<file path="src/rtl/alu_arbiter.sv">
// alu_arbiter: shares one ALU between two valid/ready requesters.
//
// A three-state FSM (idle / exec / resp) grants one request, latches its
// operands and control, presents them to the external ALU for one cycle,
// registers the result and zero flag, and holds the response until the
// owning requester accepts it. No arithmetic is done here.
//
// Build option: define ALU_ARB_FIXED_PRIO_EN for fixed priority (requester 0
// always wins a simultaneous request); default is round-robin.
//
// Ports:
//   clk, reset              rising-edge clock, synchronous active-high reset
//   req_valid/req_ready     per-requester request handshake (2 bits)
//   req_in1_*/req_in2_*     per-requester operands
//   req_ctrl_*              per-requester alu_control
//   alu_in1/alu_in2         latched operands to the ALU
//   alu_control             latched control to the ALU
//   alu_result/alu_zero     ALU outputs
//   rsp_valid/rsp_ready     per-requester response handshake (2 bits)
//   rsp_result/rsp_zero     registered ALU result and zero flag
//   busy                    registered, high while not idle
module alu_arbiter #(
  parameter int unsigned REG_WIDTH = 64
) (
  input  logic                 clk,
  input  logic                 reset,
  input  logic [1:0]           req_valid,
  output logic [1:0]           req_ready,
  input  logic [REG_WIDTH-1:0] req_in1_0,
  input  logic [REG_WIDTH-1:0] req_in1_1,
  input  logic [REG_WIDTH-1:0] req_in2_0,
  input  logic [REG_WIDTH-1:0] req_in2_1,
  input  logic [3:0]           req_ctrl_0,
  input  logic [3:0]           req_ctrl_1,
  output logic [REG_WIDTH-1:0] alu_in1,
  output logic [REG_WIDTH-1:0] alu_in2,
  output logic [3:0]           alu_control,
  input  logic [REG_WIDTH-1:0] alu_result,
  input  logic                 alu_zero,
  output logic [1:0]           rsp_valid,
  input  logic [1:0]           rsp_ready,
  output logic [REG_WIDTH-1:0] rsp_result,
  output logic                 rsp_zero,
  output logic                 busy
);

  typedef enum logic [1:0] {StIdle, StExec, StResp} state_e;

  state_e               state_q, state_d;
  logic                 owner_q;
  logic [REG_WIDTH-1:0] in1_q, in2_q, result_q;
  logic [3:0]           ctrl_q;
  logic                 zero_q;
  logic                 busy_q;
  logic                 winner;
  logic                 grant;

`ifdef ALU_ARB_FIXED_PRIO_EN
  // Requester 0 wins whenever it is valid.
  always_comb begin
    winner = ~req_valid[0];
  end
`else
  logic prio_q;

  // prio_q names the preferred requester on contention; a lone request wins.
  always_comb begin
    if (&req_valid) begin
      winner = prio_q;
    end else begin
      winner = req_valid[1];
    end
  end

  always_ff @(posedge clk) begin
    if (reset) begin
      prio_q <= 1'b0;
    end else if (grant) begin
      prio_q <= ~winner;
    end
  end
`endif

  // Reset masks the grant so no handshake is reported for a discarded cycle.
  always_comb begin
    grant = (state_q == StIdle) && (|req_valid) && !reset;
  end

  // Next-state logic.
  always_comb begin
    state_d = state_q;
    unique case (state_q)
      StIdle:  if (grant) state_d = StExec;
      StExec:  state_d = StResp;
      StResp:  if (rsp_ready[owner_q]) state_d = StIdle;
      default: state_d = StIdle;
    endcase
  end

  // State, operand, owner and response registers.
  always_ff @(posedge clk) begin
    if (reset) begin
      state_q  <= StIdle;
      owner_q  <= 1'b0;
      in1_q    <= '0;
      in2_q    <= '0;
      ctrl_q   <= 4'b0000;
      result_q <= '0;
      zero_q   <= 1'b0;
      busy_q   <= 1'b0;
    end else begin
      state_q <= state_d;
      busy_q  <= (state_d != StIdle);
      if (grant) begin
        owner_q <= winner;
        in1_q   <= winner ? req_in1_1 : req_in1_0;
        in2_q   <= winner ? req_in2_1 : req_in2_0;
        ctrl_q  <= winner ? req_ctrl_1 : req_ctrl_0;
      end
      if (state_q == StExec) begin
        result_q <= alu_result;
        zero_q   <= alu_zero;
      end
    end
  end

  // Outputs.
  always_comb begin
    req_ready   = grant ? {winner, ~winner} : 2'b00;
    rsp_valid   = ((state_q == StResp) && !reset) ? {owner_q, ~owner_q} : 2'b00;
    alu_in1     = in1_q;
    alu_in2     = in2_q;
    alu_control = ctrl_q;
    rsp_result  = result_q;
    rsp_zero    = zero_q;
    busy        = busy_q;
  end

endmodule

</file>
<file path="config.mk">
export PLATFORM = ihp-sg13g2
export DESIGN_NAME = alu_arbiter
export DESIGN_NICKNAME = d
export VERILOG_FILES = /design/src/rtl/alu_arbiter.sv
export SDC_FILE = /design/constraint.sdc
export NUM_CORES = 1
export LEC_CHECK = 0
export BUFFER_PORTS_ARGS = -buffer_cell sg13g2_buf_2
export CAP_MARGIN = 20
export CORE_AREA = 17 17 204 207
export DETAILED_ROUTE_END_ITERATION = 10
export DIE_AREA = 0 0 221 224
export PLACE_DENSITY_LB_ADDON = 0.3
export SYNTH_ARGS = -nofsm -noshare
export SYNTH_HDL_FRONTEND = slang
export SYNTH_SLANG_ARGS = --single-unit
</file>
<file path="constraint.sdc">
create_clock -name clk -period 2.33 [get_ports clk]
set_input_delay 0.233 -clock clk [delete_from_list [all_inputs] [get_ports clk]]
set_output_delay 0.233 -clock clk [all_outputs]
set_load 0.02 [all_outputs]
</file>
==> results of run 1 <==
-- layer usage --
layer,vias to the layer above,global-route usage
Metal2,4766,0.341
Metal5,-,0.00141
Metal1,5175,-
Metal4,6,0.00830
Metal3,301,0.212
-- cell usage in the layout (no fill, tap or decap) --
cell / n
nand2b_1: 3
buf_8: 6
and2_1: 1
tiehi: 202
buf_16: 29
nand2b_2: 1
nor3_1: 3
a221oi_1: 132
a21oi_1: 198
o21ai_1: 1
inv_1: 135
or2_1: 1
dfrbpq_1: 202
mux2_1: 1
nand2_1: 265
nor2b_1: 2
buf_1: 142
nor2_1: 3
buf_2: 540
nor3_2: 1
-- cell type report --
type | count | area (sq um)
sequential | 202 | 9900
fill | 1624 | 9300
timing repair buffer | 683 | 5950
multi-input combinational | 612 | 5810
tie | 202 | 1470
clock buffer | 34 | 1430
inverter | 135 | 735
-- worst min path at each step --
stage                   start        endpoint  slack, ns  depth (start not counted)
3_5_place_dp   rsp_result[25]  rsp_result[25]       0.29                          2
6_report       alu_result[62]  rsp_result[62]       0.10                          3
4_1_cts         alu_result[1]   rsp_result[1]       0.08                          3
2_1_floorplan          prio_q          prio_q       0.28                          2
3_3_place_gp   rsp_result[31]  rsp_result[31]       0.28                          2
5_1_grt        alu_result[60]  rsp_result[60]       0.08                          3
-- kinds of logic after synthesis --
| group | after synthesis | synth area share |
|---|---|---|
| and+or+nand+nor | 280 | 0.116 |
| buffers and inverters | 233 | 0.118 |
| DFF | 202 | 0.556 |
| other | 1 | 0.000407 |
| muxes | 1 | 0.00102 |
| AOI/OAI and AO/OA | 331 | 0.209 |
-- flip-flops by register name, indices dropped and copies added (netlist names) --
signal and count:
rsp_result 64, owner_q 1, busy 1, rsp_zero 1
alu_in2 64, alu_in1 64, state_q 2, prio_q 1
alu_control 4
-- power groups by stage --
stage / Sequential [W] / Combinational, W / Clock [W]
floorplan: 0.00534 / 0.000540 / 0
global placement: 0.00519 / 0.00119 / 0
detailed placement: 0.00520 / 0.00121 / 0
CTS: 0.00516 / 0.00122 / 0.00299
global route: 0.00518 / 0.00134 / 0.00311
finish: 0.00516 / 0.00123 / 0.00297
-- per-stage QoR --
step,instance area [sq um],cells,worst slack [ns],util
2_1_floorplan,19300,1249,1.25,-
3_3_place_gp,23900,1834,0.887,0.690
3_5_place_dp,23900,1834,0.824,0.690
5_1_grt,25300,1868,0.496,0.731
6_report,25300,1868,0.666,0.731
4_1_cts,25300,1868,0.617,0.731
-- critical path, cell delays in order, from the launching register on --
cell and delay (ns):
dfrbpq_1 0.18, nand2b_1 0.08, and2_1 0.16, buf_2 0.17, buf_1 0.18, buf_1 0.20
nor2_1 0.06, buf_2 0.10
==> impl_metrics.ini, run 1 <==
[synthesis]
synth_seq_cells = 202
yosysTopAreaCell = dfrbpq_1
synthTopCellsByArea = dfrbpq_1, nand2_1, a221oi_1, a21oi_1, inv_1
synth_most_common_cell = nand2_1
synth_cells = 1048
yosysUniqueCellTypes = 21
ys.flop_type = dfrbpq_1
synth_common_cells = nand2_1, dfrbpq_1, a21oi_1
synth_area_per_cell_sq_um = 17.0
ys.warnings.count = 1
synth_area_sq_mm = 0.0178
yosys.area.top_type_share = 0.556
yosysSeqAreaShare = 0.556

[placement]
place_congestion = 0.617
place_hpwl_microns = 45300
io_buffers = 536

[sta]
final_hold_viol_count = 0
skew_ns = 0.00821
fin_crit_sh = 0.714
slew_headroom = 0.850
fmax_mhz = 601
finalSetupViolations = 0
final.setup.tns_ns = 0
drv_fanout = 0
holdWs_ns = 0.103
period_needed_ns = 1.66
worst_slew_pin_slew_ns = 0.377
rsz0062_at_grt = false
finalMaxSlewViolations = 0

[floorplan]
core_sq_mm = 0.0346
initial_core_util = 0.515
row_count = 49
die-area_sq_mm = 0.0495
die-width_microns = 221
die-height_microns = 224
top_level_ports = 537
taps = 0

[min_path]
hold_class = input port to register

[routing]
wl_metal3_microns = 23600
wl_per_cell_microns = 28.7
post_drt_via_cell_ratio = 5.49
wl_metal2_microns = 27700
firstDrtPassIters = 4
dr_wl_metal4_microns = 2290
routed_wl_microns = 53700
dr.max_layer_used = Metal5
vias = 10200
drt_iter0_markers = 785
drc_errors = 0
ant_nets = 0

[clocking]
clk_latency_ns = 0.30
clkTransAtPathRegs_ns = 0.03
root_buffer = buf_8
ctsHoldBuffers = 0
cts.repair.resized = 0
cts_buffers = 31
cts_tree = done
cts_sinks = 202
postCtsSetupRepairBufs = 0
htreeDepth = 2
clock_path_buffers = 3

[pwr]
comb_power_share = 0.131
p_sw_frac = 0.198
p_int_w = 0.00751
powerDensity_mw_per_mm2 = 370
ir_drop_mv = 8.26
p_sw_w = 0.00185
fin_total_pwr_w = 0.00936
seq_power_share = 0.552
power_leakage_nw = 746
clkPwrFrac = 0.317

[worst_setup_path]
cp.required_ns = 2.10
path_class = register to primary output
cp-end-kind = primary output
regToRegEndpoint = alu_in1[9]
r2r_start = prio_q
crit_end = req_ready[0]
path_max_fanout = 8
cp.arrival_ns = 1.43
rr_worst_depth = 7
worst_setup_path_start_kind = register
critPathLaunch = prio_q
r2r_slack_ns = 0.87

[global_route]
gr-total-overflow = 0
grt_pass1_vias = 10300
grt_max_degree = 9
grt_pass1_wl_microns = 77800
antenna_found_initial = 0
grt_use_total = 0.137

[outcome]
status = finished clean

[final_layout]
antenna_cells = 0
area_growth_pct = 42.0
nNetsFinal = 2202
drive_gt1_frac = 0.309

[flow_run]
drv_cap = 0
No activity file was read; power rests on OpenSTA's default activity.
==> run 2: changes to the inputs <==
--- a/config.mk
+++ b/config.mk
@@ -7,9 +7,9 @@
 export LEC_CHECK = 0
 export BUFFER_PORTS_ARGS = -buffer_cell sg13g2_buf_2
 export CAP_MARGIN = 20
-export CORE_AREA = 17 17 204 207
+export CORE_AREA = 17 17 222 225
 export DETAILED_ROUTE_END_ITERATION = 10
-export DIE_AREA = 0 0 221 224
+export DIE_AREA = 0 0 239 242
 export PLACE_DENSITY_LB_ADDON = 0.3
 export SYNTH_ARGS = -nofsm -noshare
 export SYNTH_HDL_FRONTEND = slang
==> constraint.sdc (replaced) <==
create_clock -name clk -period 1.4 [get_ports clk]
set_input_delay 0.14 -clock clk [delete_from_list [all_inputs] [get_ports clk]]
set_output_delay 0.14 -clock clk [all_outputs]
set_load 0.02 [all_outputs]
==> run 2 against run 1 <==
Compared with the run above:
- clock-buffer cell count did not move
- setup slack got worse by 0.57 ns
- clock skew barely moved
- critical path type unchanged
==> impl_metrics.ini, run 2 (synthesis gave the netlist of run 1 again) <==
[placement]
place_hpwl_microns = 45700
pre_cts_ws_ns = 0.159
io_buffers = 536
place_congestion = 0.627

[final_layout]
layout.cells.most_common = buf_2
finish.utilization = 0.649
nNetsFinal = 2309
regArea_sq_mm = 0.00990
area_growth_pct = 52.0
nFillCells = 2084
multi_input_area_sq_mm = 0.00581
drive_gt1_frac = 0.309
mostFrequentLayoutCells = buf_2, nand2_1, tiehi, dfrbpq_1, a21oi_1
antenna_cells = 0

[worst_setup_path]
cp_slowest_stage_delay_ns = 0.19
path_max_fanout = 8
cpMostUsedCell = buf_4
crit_path_cell_trace = nor3_2 > nand2b_2 > buf_8 > buf_4 > buf_4 > nor2_1 > buf_2
cp.arrival_ns = 1.17
path_class = register to primary output
r2r_start = prio_q
cp.required_ns = 1.26
regToRegEndpoint = alu_in2[26]
worst_setup_path_start_kind = register
cp-end-kind = primary output
critPathSlowestCell = dfrbpq_2
r2r_slack_ns = 0.15
rr_worst_depth = 7

[min_path]
hold_class = input port to register
hold_depth = 3
hold_start = req_in2_1[28]
hold_end = alu_in2[28]

[global_route]
gr-total-overflow = 0
grt_pass1_vias = 11100
antenna_found_initial = 0
grt_max_degree = 9
grt_pass1_wl_microns = 83000
grt_use_total = 0.126

[sta]
skew_ns = 0.00775
worst_slack_ns = 0.0943
finalSetupViolations = 0
slew_headroom = 0.914
fmax_mhz = 766
rsz0062_at_grt = false
period_needed_ns = 1.31
worst_slew_pin_slew_ns = 0.216
drv_fanout = 0
finalMaxSlewViolations = 0
final.setup.tns_ns = 0
fin_crit_sh = 0.933
final_hold_viol_count = 0

[routing]
routed_wl_microns = 57100
drt_iter0_markers = 707
vias = 10800
ant_nets = 0
wl_metal2_microns = 28800
firstDrtPassIters = 4
wl_metal3_microns = 26300
drc_errors = 0
wl_per_cell_microns = 28.9
dr_wl_metal4_microns = 1980
post_drt_via_cell_ratio = 5.45

[clocking]
clock_path_buffers = 3
htreeDepth = 2
root_buffer = buf_8
cts_sinks = 202
cts_tree = done
cts_buffers = 31
clkTransAtPathRegs_ns = 0.03
clk_latency_ns = 0.30

[pwr]
ir_drop_mv = 14.0
powerDensity_mw_per_mm2 = 586
power_leakage_nw = 1110
fin_total_pwr_w = 0.0159

[floorplan]
die-width_microns = 239
initial_core_util = 0.427
die-height_microns = 242
top_level_ports = 537
core_sq_mm = 0.0417
die-area_sq_mm = 0.0578
taps = 0
row_count = 54

[flow_run]
drv_cap = 0

[outcome]
status = finished clean
==> run 2: final cells by class <==
cell class / count / share of cell area
tie cells: 202 / 0.0541
clock buffers: 34 / 0.0529
multi-input cells: 612 / 0.215
repair buffers: 790 / 0.286
flip-flops and latches: 202 / 0.366
inverters: 135 / 0.0271
==> run 2: worst max-delay path by stage <==
stage,startpoint,to,slack (ns)
after floorplan,state_q[1],req_ready[0],0.50
after global placement,req_valid[0],alu_in2[31],0.23
after detailed placement,req_valid[0],alu_in2[58],0.16
after CTS,prio_q,req_ready[1],0.005
after global routing,state_q[1],req_ready[0],0.001
final,state_q[1],req_ready[0],0.09
==> run 2: critical path: cells and delay by family (launching register included) <==
| kind | cells | cell delay [ns] |
|---|---|---|
| flops | 1 | 0.19 |
| simple gates | 3 | 0.26 |
| buf+inv | 4 | 0.42 |
==> run 2: through the flow <==
step,hold slack [ns],std cells,instance area (sq um)
after floorplan,0.246,1249,19300
after global placement,0.286,1849,24100
after detailed placement,0.291,1850,24100
after CTS,0.0000130,1970,27000
after global routing,0.000889,1975,27100
final,0.0190,1975,27100
==> run 2: power by group <==
part | total (W) | internal, W | switching, W
sequential | 0.00860 | 0.00843 | 0.000166
combinational | 0.00229 | 0.00101 | 0.00128
clock | 0.00497 | 0.00325 | 0.00172
==> run 2: timing repair <==
item	CTS	global route
hold endpoints to repair	85	5
setup buffers	1	0
pin swaps	0	1
setup endpoints to repair	2	2
hold buffers	85	5
gates resized for setup	2	6
==> run 2: metal layers <==
layer,GRT usage,share of wire,vias to the layer above
Metal1,-,-,5400
Metal2,0.305,0.50,5082
Metal3,0.206,0.46,283
Metal4,0.00237,0.035,2
Metal5,0,0.00016,-
